## src/rtl/median_pkg.sv

```systemverilog
// Shared constants for the median filter scan controller: FSM state codes,
// default image geometry and pixel address width.
package median_pkg;
  localparam int ADDR_W        = 8;
  localparam int DEFAULT_IMG_W = 240;
  localparam int DEFAULT_IMG_H = 180;

  typedef enum logic [2:0] {
    IDLE  = 3'd0,
    SCAN  = 3'd1,
    DRAIN = 3'd2,
    DONE  = 3'd3
  } stateT;
endpackage

```

## src/rtl/median_scan_ctrl_raster_counter.sv

```systemverilog
// Column-major raster counter (y inner, x outer); loads the first address,
// steps one window per advance, flags first/last address. Latency 1 cycle.
module raster_counter
  import median_pkg::*;
#(
  parameter logic [ADDR_W-1:0] X_FIRST = '0,
  parameter logic [ADDR_W-1:0] X_LAST  = ADDR_W'(DEFAULT_IMG_W - 1),
  parameter logic [ADDR_W-1:0] Y_FIRST = '0,
  parameter logic [ADDR_W-1:0] Y_LAST  = ADDR_W'(DEFAULT_IMG_H - 1)
) (
  input  logic              clk,
  input  logic              reset,
  input  logic              load,
  input  logic              advance,
  output logic [ADDR_W-1:0] x,
  output logic [ADDR_W-1:0] y,
  output logic              isFirst,
  output logic              isLast
);
  always_ff @(posedge clk or posedge reset) begin
    if (reset) begin
      x <= '0;
      y <= '0;
    end else if (load) begin
      x <= X_FIRST;
      y <= Y_FIRST;
    end else if (advance) begin
      if (y == Y_LAST) begin
        y <= Y_FIRST;
        // After the final window the counter parks back at the first address.
        x <= isLast ? X_FIRST : x + 1'b1;
      end else begin
        y <= y + 1'b1;
      end
    end
  end

  assign isFirst = (x == X_FIRST) && (y == Y_FIRST);
  assign isLast  = (x == X_LAST)  && (y == Y_LAST);
endmodule

```

## src/rtl/median_scan_ctrl.sv

```systemverilog
// Median scan controller: host pixel writes in IDLE, raster window requests to the engine on start;
// engX/engY held while engAck low, DRAIN waits on engBusy. MEDIAN_BORDER_SKIP_EN skips the 1-pixel border.
module median_scan_ctrl
  import median_pkg::*;
#(
  parameter int IMG_W = DEFAULT_IMG_W,
  parameter int IMG_H = DEFAULT_IMG_H
) (
  input  logic              clk,
  input  logic              reset,
  input  logic              start,
  input  logic              writeMem,
  input  logic [ADDR_W-1:0] xAddressIn,
  input  logic [ADDR_W-1:0] yAddressIn,
  input  logic              engAck,
  input  logic              engBusy,
  output logic              memWrite,
  output logic [ADDR_W-1:0] memX,
  output logic [ADDR_W-1:0] memY,
  output logic              engReq,
  output logic [ADDR_W-1:0] engX,
  output logic [ADDR_W-1:0] engY,
  output logic [2:0]        state,
  output logic              writeReject,
  output logic              fullImageDone,
  output logic [15:0]       windowCount
);
`ifdef MEDIAN_BORDER_SKIP_EN
  localparam logic [ADDR_W-1:0] X_FIRST = ADDR_W'(1);
  localparam logic [ADDR_W-1:0] X_LAST  = ADDR_W'(IMG_W - 2);
  localparam logic [ADDR_W-1:0] Y_FIRST = ADDR_W'(1);
  localparam logic [ADDR_W-1:0] Y_LAST  = ADDR_W'(IMG_H - 2);
`else
  localparam logic [ADDR_W-1:0] X_FIRST = '0;
  localparam logic [ADDR_W-1:0] X_LAST  = ADDR_W'(IMG_W - 1);
  localparam logic [ADDR_W-1:0] Y_FIRST = '0;
  localparam logic [ADDR_W-1:0] Y_LAST  = ADDR_W'(IMG_H - 1);
`endif

  stateT             curState, nxtState;
  logic              startQ, startEdge, accept, scanLoad, scanFirst, scanLast;
  logic [ADDR_W-1:0] scanX, scanY;

  assign startEdge = start & ~startQ;
  assign accept    = (curState == SCAN) & engAck;
  assign scanLoad  = (curState == IDLE) & startEdge;

  raster_counter #(
    .X_FIRST(X_FIRST), .X_LAST(X_LAST), .Y_FIRST(Y_FIRST), .Y_LAST(Y_LAST)
  ) uRaster (
    .clk    (clk),
    .reset  (reset),
    .load   (scanLoad),
    .advance(accept),
    .x      (scanX),
    .y      (scanY),
    .isFirst(scanFirst),
    .isLast (scanLast)
  );

  always_ff @(posedge clk or posedge reset) begin
    if (reset) begin
      curState    <= IDLE;
      startQ      <= 1'b0;
      windowCount <= '0;
    end else begin
      curState <= nxtState;
      startQ   <= start;
      if (scanLoad)
        windowCount <= '0;
      else if (accept)
        // The first window of a pass always counts as one, independent of history.
        windowCount <= scanFirst ? 16'd1
                     : (windowCount == 16'hFFFF) ? windowCount : windowCount + 16'd1;
    end
  end

  always_comb begin
    nxtState      = curState;
    memWrite      = 1'b0;
    memX          = scanX;
    memY          = scanY;
    engReq        = 1'b0;
    writeReject   = 1'b0;
    fullImageDone = 1'b0;
    case (curState)
      IDLE: begin
        memX = xAddressIn;
        memY = yAddressIn;
        // A start edge wins over a same-cycle host write.
        if (startEdge) begin
          nxtState    = SCAN;
          writeReject = writeMem;
        end else begin
          memWrite = writeMem;
        end
      end
      SCAN: begin
        engReq      = 1'b1;
        writeReject = writeMem;
        if (accept && scanLast) nxtState = DRAIN;
      end
      DRAIN: begin
        writeReject = writeMem;
        if (!engBusy) nxtState = DONE;
      end
      DONE: begin
        writeReject   = writeMem;
        fullImageDone = 1'b1;
        nxtState      = IDLE;
      end
      default: nxtState = IDLE;
    endcase
    if (reset) begin
      memWrite    = 1'b0;
      writeReject = 1'b0;
    end
  end

  assign engX  = scanX;
  assign engY  = scanY;
  assign state = curState;
endmodule

```

## config.mk

```make
export PLATFORM = asap7
export DESIGN_NAME = median_scan_ctrl
export DESIGN_NICKNAME = d
export VERILOG_FILES = /design/src/rtl/median_pkg.sv /design/src/rtl/median_scan_ctrl_raster_counter.sv /design/src/rtl/median_scan_ctrl.sv
export SDC_FILE = /design/constraint.sdc
export NUM_CORES = 1
export LEC_CHECK = 0
export ABC_AREA = 1
export ABC_CLOCK_PERIOD_IN_PS = 320
export BUFFER_PORTS_ARGS = -buffer_cell BUFx2_ASAP7_75t_R
export CAP_MARGIN = 40
export CORE_MARGIN = 0.75
export CORE_UTILIZATION = 56
export CORNER = BC
export DETAILED_ROUTE_END_ITERATION = 10
export PLACE_DENSITY = 0.83
export SLEW_MARGIN = 30
export SYNTH_ARGS = -nofsm -noshare
export SYNTH_HDL_FRONTEND = slang
export SYNTH_HIERARCHICAL = 1
export SYNTH_MINIMUM_KEEP_SIZE = 0
export SYNTH_SLANG_ARGS = --single-unit
export TNS_END_PERCENT = 100
```

## constraint.sdc

```tcl
# times in ps, capacitances in fF
create_clock -name clk -period 320 [get_ports clk]
set_input_delay 64 -clock clk [delete_from_list [all_inputs] [get_ports clk]]
set_output_delay 64 -clock clk [all_outputs]
set_load 10 [all_outputs]
```

-- Yosys cells after proc, flatten, opt, wreduce, memory -nomap -nowiden
Cells that the tools add are included.
- register bits after elaboration: 36
- bits of input ports: 22
- output and inout bits: 55
- word-level logic and storage cells: 59
- add/subtract/negate cells: 3
- equality and inequality tests: 10
- multiplexer cells: 25
- bitwise logic cells: 4
- reduce and logical (&&, ||, !) cells: 12
- operators with widths (cell ; number):
    two-way mux 8 bit ; 9
    two-way mux 16 bit ; 4
    adder 16 x 1 -> 16 bit (second input constant) ; 1
    adder 8 x 1 -> 8 bit (second input constant) ; 2
    == test 16 bit (second input constant) ; 1
    == test 8 bit (second input constant) ; 2
    logical NOT 8 bit ; 2
    two-way mux 3 bit ; 3
    case mux 3 bit (3 select lines) ; 1
    two-way mux 1 bit ; 7
    == test 3 x 2 -> 1 bit (second input constant) ; 2
    != test 2 bit (second input constant) ; 2
    AND reduction 2 bit ; 2
    nonzero test 2 bit ; 2
    bitwise AND 1 bit ; 3
    == test 3 x 1 -> 1 bit (second input constant) ; 1
    logical AND 1 bit ; 3
    logical NOT 3 bit ; 1
    != test 3 bit (second input constant) ; 1
    AND reduction 3 bit ; 1
    OR reduction 3 bit ; 1
    != test 2 x 1 -> 1 bit (second input constant) ; 1
    case mux 1 bit (2 select lines) ; 1
    inverter 1 bit ; 1

-- Longest topological paths before layout
Gate-level depths: netlist of the first run.
- word-level depth: 6
- depth in mapped cells: 10
- gate-level depth less buffers: 9

-- Modules after synthesis
Netlist of the first run, hierarchy kept.
- by module, submodules not included (module ; times used ; cells each ; area each (um^2) ; seq. area each (um^2)):
    median_scan_ctrl ; 1 ; 207 ; 24.786 ; 7.203
    raster_counter ; 1 ; 137 ; 17.569 ; 6.065

-- Least setup slack after synthesis of the first run
Ideal clock, no wire load.
- kind: register -> register
- start: reg uRaster.y[3]
- end: reg windowCount[3]
- library setup time: 15.4 ps
- arrival time: 223.8 ps
- required time: 304.6 ps
- path slack: 80.8 ps
- cell stages (with the launch flop): 11
- buffers on the path: 1
- clock period less this slack: 239.2 ps
- path through: DFFASRHQNx1 AND2x2 AND3x1 AND4x1 NOR2x2 NAND2x2 INVx2 AOI21x1 BUFx6f NAND2x1 OAI21x1
- word-level cells in the longest chain between the ends: 5
- elaborated cells between the ends (all ways): 7
- those cells by class: eq/ne (1); mux (3); reduce/logical (3)
- ends and longest elaborated chain (element ; RTL line ; RTL):
    from (decl) ; median_scan_ctrl_raster_counter.sv:16 ; output logic [ADDR_W-1:0] y,
    from (signal assigned) ; median_scan_ctrl_raster_counter.sv:33 ; y <= y + 1'b1;
    logical NOT 8 bit * ; median_scan_ctrl_raster_counter.sv:38 ; assign isFirst = (x == X_FIRST) && (y == Y_FIRST);
    logical AND 1 bit * ; median_scan_ctrl_raster_counter.sv:38 ;
    named net scanFirst ; median_scan_ctrl.sv:41 ; logic startQ, startEdge, accept, scanLoad, scanFirst, scanLast;
    two-way mux 16 bit ; median_scan_ctrl.sv:73 ; windowCount <= scanFirst ? 16'd1
    two-way mux 16 bit ; median_scan_ctrl.sv:71 ; else if (accept)
    two-way mux 16 bit ; median_scan_ctrl.sv:69 ; if (scanLoad)
    to (signal assigned) ; median_scan_ctrl.sv:73 ;
    to (decl) ; median_scan_ctrl.sv:26 ; output logic [15:0] windowCount
The timed path passes the listed nets; every way through them passes the cells marked *. The select of a mux whose other input is x is not followed.
A chain may end at the register's enable or synchronous reset.

-- Worst setup path after layout of the first run
- start: reg uRaster.y[3]
- end: reg windowCount[11]
Same word-level chain as after synthesis.

==> results of run 1 <==
-- metrics by stage --
step	area (um2)	util (%)
after floorplan	43.80	-
after global placement	50.46	69.78
after detailed placement	50.61	69.98
after CTS	51.45	71.15
after global routing	51.45	71.15
final	51.45	71.15
-- state kept, by name (all words and copies together), names as in the netlist --
signal and flops:
uRaster/y 8, startQ 1, windowCount 16, uRaster/x 8
state 2
-- critical path: stages, from the launching register on --
cell and delay (ps):
DFFASRHQNx1 59, AND2x2 25, AND3x1 18, AND4x1 28, NOR2x2 25, NAND2x2 19
OAI21x1 43, NAND2x1 25, OAI21x1 11
-- cells in the mapped netlist (3+ instances only) --
cell | instances | area, um2
NOR2x1 | 37 | 3.237
AO21x1 | 24 | 2.100
XOR2x2 | 14 | 2.245
NAND2x1 | 51 | 4.461
OA21x2 | 3 | 0.3062
OR4x1 | 4 | 0.4082
AOI21x1 | 9 | 1.050
NOR2x2 | 8 | 1.166
AND3x1 | 26 | 2.274
INVx2 | 4 | 0.2333
OAI21x1 | 29 | 3.383
BUFx2 | 6 | 0.4374
NAND2x2 | 4 | 0.5832
NAND3x1 | 7 | 1.123
INVx1 | 46 | 2.012
AND2x2 | 14 | 1.225
BUFx6f | 3 | 0.4374
AND4x1 | 5 | 0.5103
NOR3x1 | 3 | 0.4811
DFFASRHQNx1 | 35 | 13.27
-- layout make-up --
class / instances / share of cell area (%)
inverters: 51 / 4.562
well taps: 62 / 3.514
multi-input cells: 244 / 49.67
repair buffers: 81 / 11.76
clock inverters: 1 / 0.1417
flip-flops and latches: 35 / 25.79
tie cells: 36 / 3.060
clock buffers: 7 / 1.502
-- cells by family after synthesis --
logic type | Yosys count | synth area share [%]
compound gates | 69 | 17.56
xor+xnor | 14 | 5.301
buf+inv | 62 | 8.021
flops | 35 | 31.33
other cells | 3 | 0.3098
simple gates | 161 | 37.49
-- report_power, final --
part | internal (uW) | total, uW | switching, uW
sequential | 158 | 209 | 50.9
combinational | 131 | 392 | 261
clock | 57.9 | 116 | 58.1
total | 347 | 717 | 370
-- routing by layer --
| metal | part of all wire [%] | GRT usage [%] | up-vias |
|---|---|---|---|
| M7 | 0 | 0 | - |
| M6 | 0 | 0 | 0 |
| M5 | 4.7 | 3.070 | 0 |
| M4 | 8.6 | 2.945 | 52 |
| M3 | 52 | 22.91 | 210 |
| M2 | 34 | 21.94 | 1724 |
| M1 | - | - | 1278 |
-- cell usage in the layout (no fill, tap or decap) --
cell type / count
INVx3: 1
NAND2x2: 4
NOR2x2: 8
INVx2: 4
TIEHIx1: 35
BUFx12: 1
AO21x2: 1
AND2x2: 14
NOR3x1: 3
XOR2x2: 14
BUFx6f: 1
NAND2x1: 51
TIELOx1: 1
AND4x1: 5
INVx1: 46
BUFx2: 80
DFFASRHQNx1: 35
NOR2x1: 37
INVx5: 1
BUFx8: 1
AO21x1: 24
OAI21x1: 29
AOI21x1: 9
AOI211x1: 2
BUFx3: 5
OR4x1: 4
AND3x1: 26
AND3x4: 2
OAI22x1: 1
OA21x2: 3
NAND3x1: 7
-- final timing paths --
path / to / cells past startpoint / slack [ps]
worst max-delay path: windowCount[11] / 8 / 55
worst min-delay path: startQ / 1 / 23
worst max register to register: windowCount[11] / 8 / 55
worst min register to register: windowCount[2] / 1 / 42
max in group asynchronous: windowCount[14] / 3 / 240
min in group asynchronous: windowCount[2] / 2 / 33
==> results.sh, run 1 <==
export IMPL_cts_buffer_depth=2
export IMPL_drtPass1Iterations=2
export IMPL_cts_resized_gates=0
export IMPL_clk_latency_ps=39
export IMPL_hold_violations=0
export IMPL_min_period_ps=265.5
export IMPL_p_leak_uw=0.02940
export IMPL_drive_above_1_share_pct=30.77
export IMPL_fmax_mhz=3767
export IMPL_cts_root_buf="BUFx2"
export IMPL_gr_total_overflow=0
export IMPL_cts_tree="done"
export IMPL_dr_total_vias=3264
export IMPL_start_util_pct=58.57
export IMPL_cts_setup_buffers=0
export IMPL_fin_nets=476
export IMPL_worst_hold_startpoint="start"
export IMPL_core_area_um2=72.32
export IMPL_timing_max_cap_violations=0
export IMPL_finalClockSkew_ps=4.320
export IMPL_fp_dieW_um=10.20
export IMPL_power_density_mw_per_mm2=13930
export IMPL_worst_pin_slew_ps=121.0
export IMPL_synthFlopType="DFFASRHQNx1"
export IMPL_fin_crit_sh_pct=82.96
export IMPL_required_ps=353
export IMPL_grt_max_degree=21
export IMPL_netlist_area_um2=42.36
export IMPL_cp_end_kind="flop"
export IMPL_multiInputGateArea_um2=25.56
export IMPL_ir_worst_vdd_mv=5.668
export IMPL_fillerInstances=402
export IMPL_arrival_ps=299
export IMPL_grt_pass1_vias=3246
export IMPL_reg2reg_from="uRaster/y[3]"
export IMPL_die_h_um=10.20
export IMPL_hold_class="input pin to flop"
export IMPL_drt_iter0_drc=43
export IMPL_seqCellArea_um2=13.27
export IMPL_viasPerCell=6.313
export IMPL_setup_viol=0
export IMPL_status="finished clean"
export IMPL_startpoint_type="flop"
export IMPL_cts_buffers=5
export IMPL_hold_buffers=0
export IMPL_wl_m3_um=438
export IMPL_rows=31
export IMPL_yosys_warnings=33
export IMPL_grt_use_total_pct=10.50
export IMPL_power_uw=716.9
export IMPL_htreeDepth=2
export IMPL_finalNonFillerCells=517
export IMPL_ys_ff_latch=35
export IMPL_path_class="flop to flop"
export IMPL_ys_types=28
export IMPL_postSynthAreaPerCell_um2=0.1231
export IMPL_report_final_slew_viol_count=0
export IMPL_dp_slack_ps=58.86
export IMPL_place_inst=509
export IMPL_wl_um=844
export IMPL_cp_max_fo=15
export IMPL_wire_per_inst_um=1.632
export IMPL_cts_reportedPaths_clkPinSlew_ps=27
export IMPL_fin_tns_setup_ps=0
export IMPL_grt_pass1_wl_mm=1.391
export IMPL_area_growth_pct=21.48
export IMPL_syn_inst=344
export IMPL_rsz0062_at_grt="no"
export IMPL_wl_m2_um=291
export IMPL_die_area_um2=104.0
export IMPL_place_detailed_hpwl_um=687.2
export IMPL_wl_m4_um=73
export IMPL_setup_ws_ps=54.53
export IMPL_ios=77
export IMPL_crit_path_start="uRaster/y[3]"
export IMPL_ant_nets=0
export IMPL_async_reset_ff_share_pct=100.0
export IMPL_ys_seq_area_share_pct=31.33
export IMPL_gp_congestion=0.5726
export IMPL_clkSinkCount=35
export IMPL_n_antenna_cell=0
export IMPL_drc=0
export IMPL_hold_ws_ps=23.47
export IMPL_slew_limit_headroom_pct=62.19
export IMPL_port_buffers=75
Power figures use the tool's default switching activity.
==> run 2: changes to the inputs <==
Settings changed: ABC_CLOCK_PERIOD_IN_PS 320 to 260.
Clock period 320 ps to 260 ps, I/O delays scaled along.
==> results.sh, run 2 (synthesis results as in run 1) <==
export IMPL_status="finished clean"
export IMPL_grt_use_total_pct=11.21
export IMPL_hold_violations=0
export IMPL_wl_um=895
export IMPL_ir_worst_vdd_mv=5.659
export IMPL_start_util_pct=58.57
export IMPL_worst_pin_slew_ps=119.5
export IMPL_rsz0062_at_grt="no"
export IMPL_n_antenna_cell=0
export IMPL_drc=0
export IMPL_hold_buffers=0
export IMPL_ios=77
export IMPL_gr_total_overflow=0
export IMPL_finalClockSkew_ps=3.755
export IMPL_cts_buffer_depth=2
export IMPL_cts_buffers=5
export IMPL_largest_register_ffs=16
export IMPL_fin_tns_setup_ps=0
export IMPL_utilization_pct=72.20
export IMPL_required_ps=208
export IMPL_die_h_um=10.20
export IMPL_clk_latency_ps=38
export IMPL_drive_above_1_share_pct=32.26
export IMPL_dr_total_vias=3381
export IMPL_path_class="flop to primary output"
export IMPL_die_area_um2=104.0
export IMPL_drt_iter0_drc=61
export IMPL_htreeDepth=2
export IMPL_setup_viol=0
export IMPL_grt_max_degree=20
export IMPL_power_uw=898.6
export IMPL_cts_tree="done"
export IMPL_fmax_mhz=4105
export IMPL_ant_nets=0
export IMPL_grt_pass1_vias=3336
export IMPL_cp_max_fo=13
export IMPL_min_period_ps=243.6
export IMPL_finalNonFillerCells=527
export IMPL_fin_crit_sh_pct=93.68
export IMPL_cts_root_buf="BUFx2"
export IMPL_cp_end_kind="primary output"
export IMPL_final_cell_mix="81 x BUFx2, 51 x NAND2x1, 46 x INVx1"
export IMPL_p_leak_uw=0.03020
export IMPL_slew_limit_headroom_pct=62.66
export IMPL_report_final_slew_viol_count=0
export IMPL_power_density_mw_per_mm2=17210
export IMPL_final_common_cell="BUFx2"
export IMPL_reg_top3="windowCount: 16 flops, uRaster/x: 8 flops, uRaster/y: 8 flops"
export IMPL_hold_class="input pin to flop"
export IMPL_cts_setup_buffers=0
export IMPL_port_buffers=75
export IMPL_viasPerCell=6.416
export IMPL_area_growth_pct=23.27
export IMPL_cts_reportedPaths_clkPinSlew_ps=26
export IMPL_gp_congestion=0.5649
export IMPL_rows=31
export IMPL_largest_register="windowCount"
export IMPL_timing_max_cap_violations=0
export IMPL_place_detailed_hpwl_um=721.2
export IMPL_cts_resized_gates=0
export IMPL_core_area_um2=72.32
export IMPL_place_inst=519
export IMPL_arrival_ps=192
export IMPL_startpoint_type="flop"
export IMPL_wire_per_inst_um=1.698
export IMPL_clkSinkCount=35
export IMPL_drtPass1Iterations=4
export IMPL_grt_pass1_wl_mm=1.475
export IMPL_fp_dieW_um=10.20
export IMPL_fin_nets=486
export IMPL_hold_ws_ps=12.47
## run 2: cell types whose count changed in the layout (fill, tap and decap cells not counted), sizes merged
cell and change:
INV -1, BUF +11
## run 2: path summary, 6_finish.rpt
check                                     from              to  slack, ps  cells after the start
worst min register to register  windowCount[2]  windowCount[2]         43                      1
worst max register to register        state[0]  windowCount[6]         27                      7
min in group asynchronous                reset          startQ         14                      2
worst min-delay path                     start          startQ         12                      1
max in group asynchronous                reset  windowCount[5]        202                      3
worst max-delay path                  state[0]         memX[6]         16                      4
## run 2: final cells by class
| type | count | area, um2 |
|---|---|---|
| Timing Repair Buffer | 91 | 6.867 |
| Multi-Input combinational cell | 244 | 25.56 |
| Tie cell | 36 | 1.575 |
| Inverter | 51 | 2.347 |
| Fill cell | 408 | 20.11 |
| Tap cell | 62 | 1.808 |
| Sequential cell | 35 | 13.27 |
| Clock buffer | 8 | 0.7873 |
## run 2: critical path: stages, from the launching register on
cell         delay [ps]
DFFASRHQNx1          56
NAND2x2              24
BUFx3                27
AO21x1               17
BUFx2                26
## run 2: through the flow
step / setup slack, ps / instance area, um2
detailed placement: 31.64 / 51.42
global placement: 34.47 / 51.42
finish: 16.42 / 52.21
CTS: 16.87 / 52.21
floorplan: 20.78 / 43.80
global route: 9.135 / 52.21
## run 2: routing by layer
| layer | wire length [um] | global-route usage [%] | part of all wire [%] | vias up |
|---|---|---|---|---|
| M3 | 476 | 24.55 | 53 | 225 |
| M1 | - | - | - | 1298 |
| M5 | 46 | 3.574 | 5.1 | 0 |
| M6 | 0 | 0 | 0 | 0 |
| M2 | 295 | 23.28 | 33 | 1803 |
| M4 | 76 | 2.824 | 8.5 | 55 |
| M7 | 0 | 0 | 0 | - |
## run 2: where the power goes
group,switching [uW],internal (uW),leakage [uW],total (uW)
Sequential,42.2,194,0.00377,237
Combinational,348,177,0.0259,526
Clock,70.9,65.3,0.000565,136
==> run 3: changes to the inputs <==
Settings changed: CORE_UTILIZATION 56 to 45, PLACE_DENSITY 0.83 to 0.7.
==> results.sh, run 3 (synthesis results as in run 1) <==
export IMPL_worst_pin_slew_ps=120.0
export IMPL_cts_tree="done"
export IMPL_final_common_cell="BUFx2"
export IMPL_grt_use_total_pct=9.057
export IMPL_top_layer="M5"
export IMPL_power_density_mw_per_mm2=17180
export IMPL_cp_max_fo=19
export IMPL_rows=35
export IMPL_cp_end_kind="primary output"
export IMPL_drtPass1Iterations=4
export IMPL_fp_dieW_um=11.20
export IMPL_cts_root_buf="BUFx2"
export IMPL_crit_path_start="state[0]"
export IMPL_port_buffers=75
export IMPL_arrival_ps=195
export IMPL_grt_pass1_vias=3198
export IMPL_place_detailed_hpwl_um=717.6
export IMPL_required_ps=208
export IMPL_power_frac_comb_pct=58.4
export IMPL_wire_per_inst_um=1.665
export IMPL_die_area_um2=125.5
export IMPL_cts_buffers=5
export IMPL_seq_power_share_pct=26.2
export IMPL_ir_worst_vdd_mv=7.300
export IMPL_cts_setup_buffers=0
export IMPL_area_growth_pct=23.92
export IMPL_clkSinkCount=35
export IMPL_rsz0062_at_grt="no"
export IMPL_fin_crit_sh_pct=95.11
export IMPL_gr_total_overflow=0
export IMPL_dr_total_vias=3249
export IMPL_path_class="flop to primary output"
export IMPL_crit_path_cell_trace="BUFx3, AND3x1, AO21x1, BUFx2"
export IMPL_hold_violations=0
export IMPL_cts_buffer_depth=2
export IMPL_ios=77
export IMPL_status="finished clean"
export IMPL_fin_nets=486
export IMPL_drc=0
export IMPL_p_clk_share_pct=15.4
export IMPL_crit_buf_inv=2
export IMPL_cts_resized_gates=0
export IMPL_fin_tns_setup_ps=0
export IMPL_cpPeakStageDelay_ps=55
export IMPL_timing_max_cap_violations=0
export IMPL_startpoint_type="flop"
export IMPL_start_util_pct=46.37
export IMPL_largest_register_ffs=16
export IMPL_finalClockSkew_ps=3.462
export IMPL_place_inst=527
export IMPL_n_antenna_cell=0
export IMPL_grt_pass1_wl_mm=1.474
export IMPL_ant_nets=0
export IMPL_die_h_um=11.20
export IMPL_stdcell_area_um2=52.49
export IMPL_gp_congestion=0.5451
export IMPL_finalNonFillerCells=534
export IMPL_htreeDepth=2
export IMPL_core_area_um2=91.34
export IMPL_final_cell_mix="80 x BUFx2, 51 x NAND2x1, 46 x INVx1"
export IMPL_hold_class="input pin to flop"
export IMPL_drt_iter0_drc=54
export IMPL_viasPerCell=6.084
export IMPL_drive_above_1_share_pct=32.11
export IMPL_reg2reg_from="uRaster/y[3]"
export IMPL_hold_buffers=0
export IMPL_grt_max_degree=20
export IMPL_fmax_mhz=4044
export IMPL_p_sw_uw=460.2
export IMPL_slew_limit_headroom_pct=62.50
export IMPL_min_period_ps=247.3
export IMPL_wl_m4_um=53
export IMPL_setup_viol=0
export IMPL_clk_latency_ps=39
export IMPL_report_final_slew_viol_count=0
export IMPL_slowest_stage="DFFASRHQNx1"
export IMPL_reg_top3="windowCount: 16 flops, uRaster/x: 8 flops, uRaster/y: 8 flops"
export IMPL_wl_um=889
export IMPL_cts_reportedPaths_clkPinSlew_ps=25
export IMPL_wl_m3_um=475
export IMPL_p_int_uw=441.2
export IMPL_p_leak_uw=0.03030
export IMPL_largest_register="windowCount"
export IMPL_placed_area_um2=51.72
export IMPL_worst_hold_startpoint="start"
export IMPL_path_delay_family="buffers and inverters"
export IMPL_switching_share_pct=51.05
export IMPL_wl_m2_um=321
-- run 3: final timing paths --
path,end,slack [ps],cells past startpoint
max in group asynchronous,uRaster/x[5],202,2
setup reg to reg,windowCount[9],29,8
hold / removal,startQ,11,1
hold reg to reg,windowCount[2],44,1
setup / recovery,memY[2],13,4
min in group asynchronous,startQ,13,2
-- run 3: power by group through the flow --
| stage | logic, uW | registers (uW) | clock network (uW) |
|---|---|---|---|
| after detailed placement | 527 | 241 | 0 |
| after global routing | 543 | 239 | 145 |
| after floorplan | 402 | 256 | 0 |
| after CTS | 528 | 237 | 138 |
| after global placement | 525 | 241 | 0 |
| final | 526 | 236 | 139 |
-- run 3: metrics by stage --
stage | total power (uW) | hold WS [ps] | utilization, % | worst slack (ps)
after floorplan | 657.6 | 40.48 | - | 20.78
after global placement | 766.0 | 43.70 | 56.62 | 32.86
after detailed placement | 768.9 | 43.68 | 56.62 | 30.95
after CTS | 903.5 | 10.66 | 57.46 | 14.45
after global routing | 927.5 | 8.867 | 57.46 | 6.638
final | 901.5 | 10.95 | 57.46 | 12.72
-- run 3: routing by layer --
layer	global-route usage [%]	vias up
M1	-	1297
M2	18.77	1750
M3	19.72	147
M4	2.601	55
M5	2.735	0
M6	0	0
M7	0	-
-- run 3: worst register-to-register path: stages, from the launching register on --
cell and delay, ps:
DFFASRHQNx1 45, AND2x2 21, AND3x1 20, AND4x1 29, NOR2x2 14, NAND2x2 14
OAI21x1 42, NAND2x1 30, OAI21x1 11
-- run 3: area by class of cell --
class                   count  area, um2
tie cells                  36      1.575
flip-flops and latches     35      13.27
multi-input cells         244      25.56
inverters                  51      2.347
well taps                  70      2.041
fillers                   520      38.86
repair buffers             91      6.926
clock buffers               7     0.7727
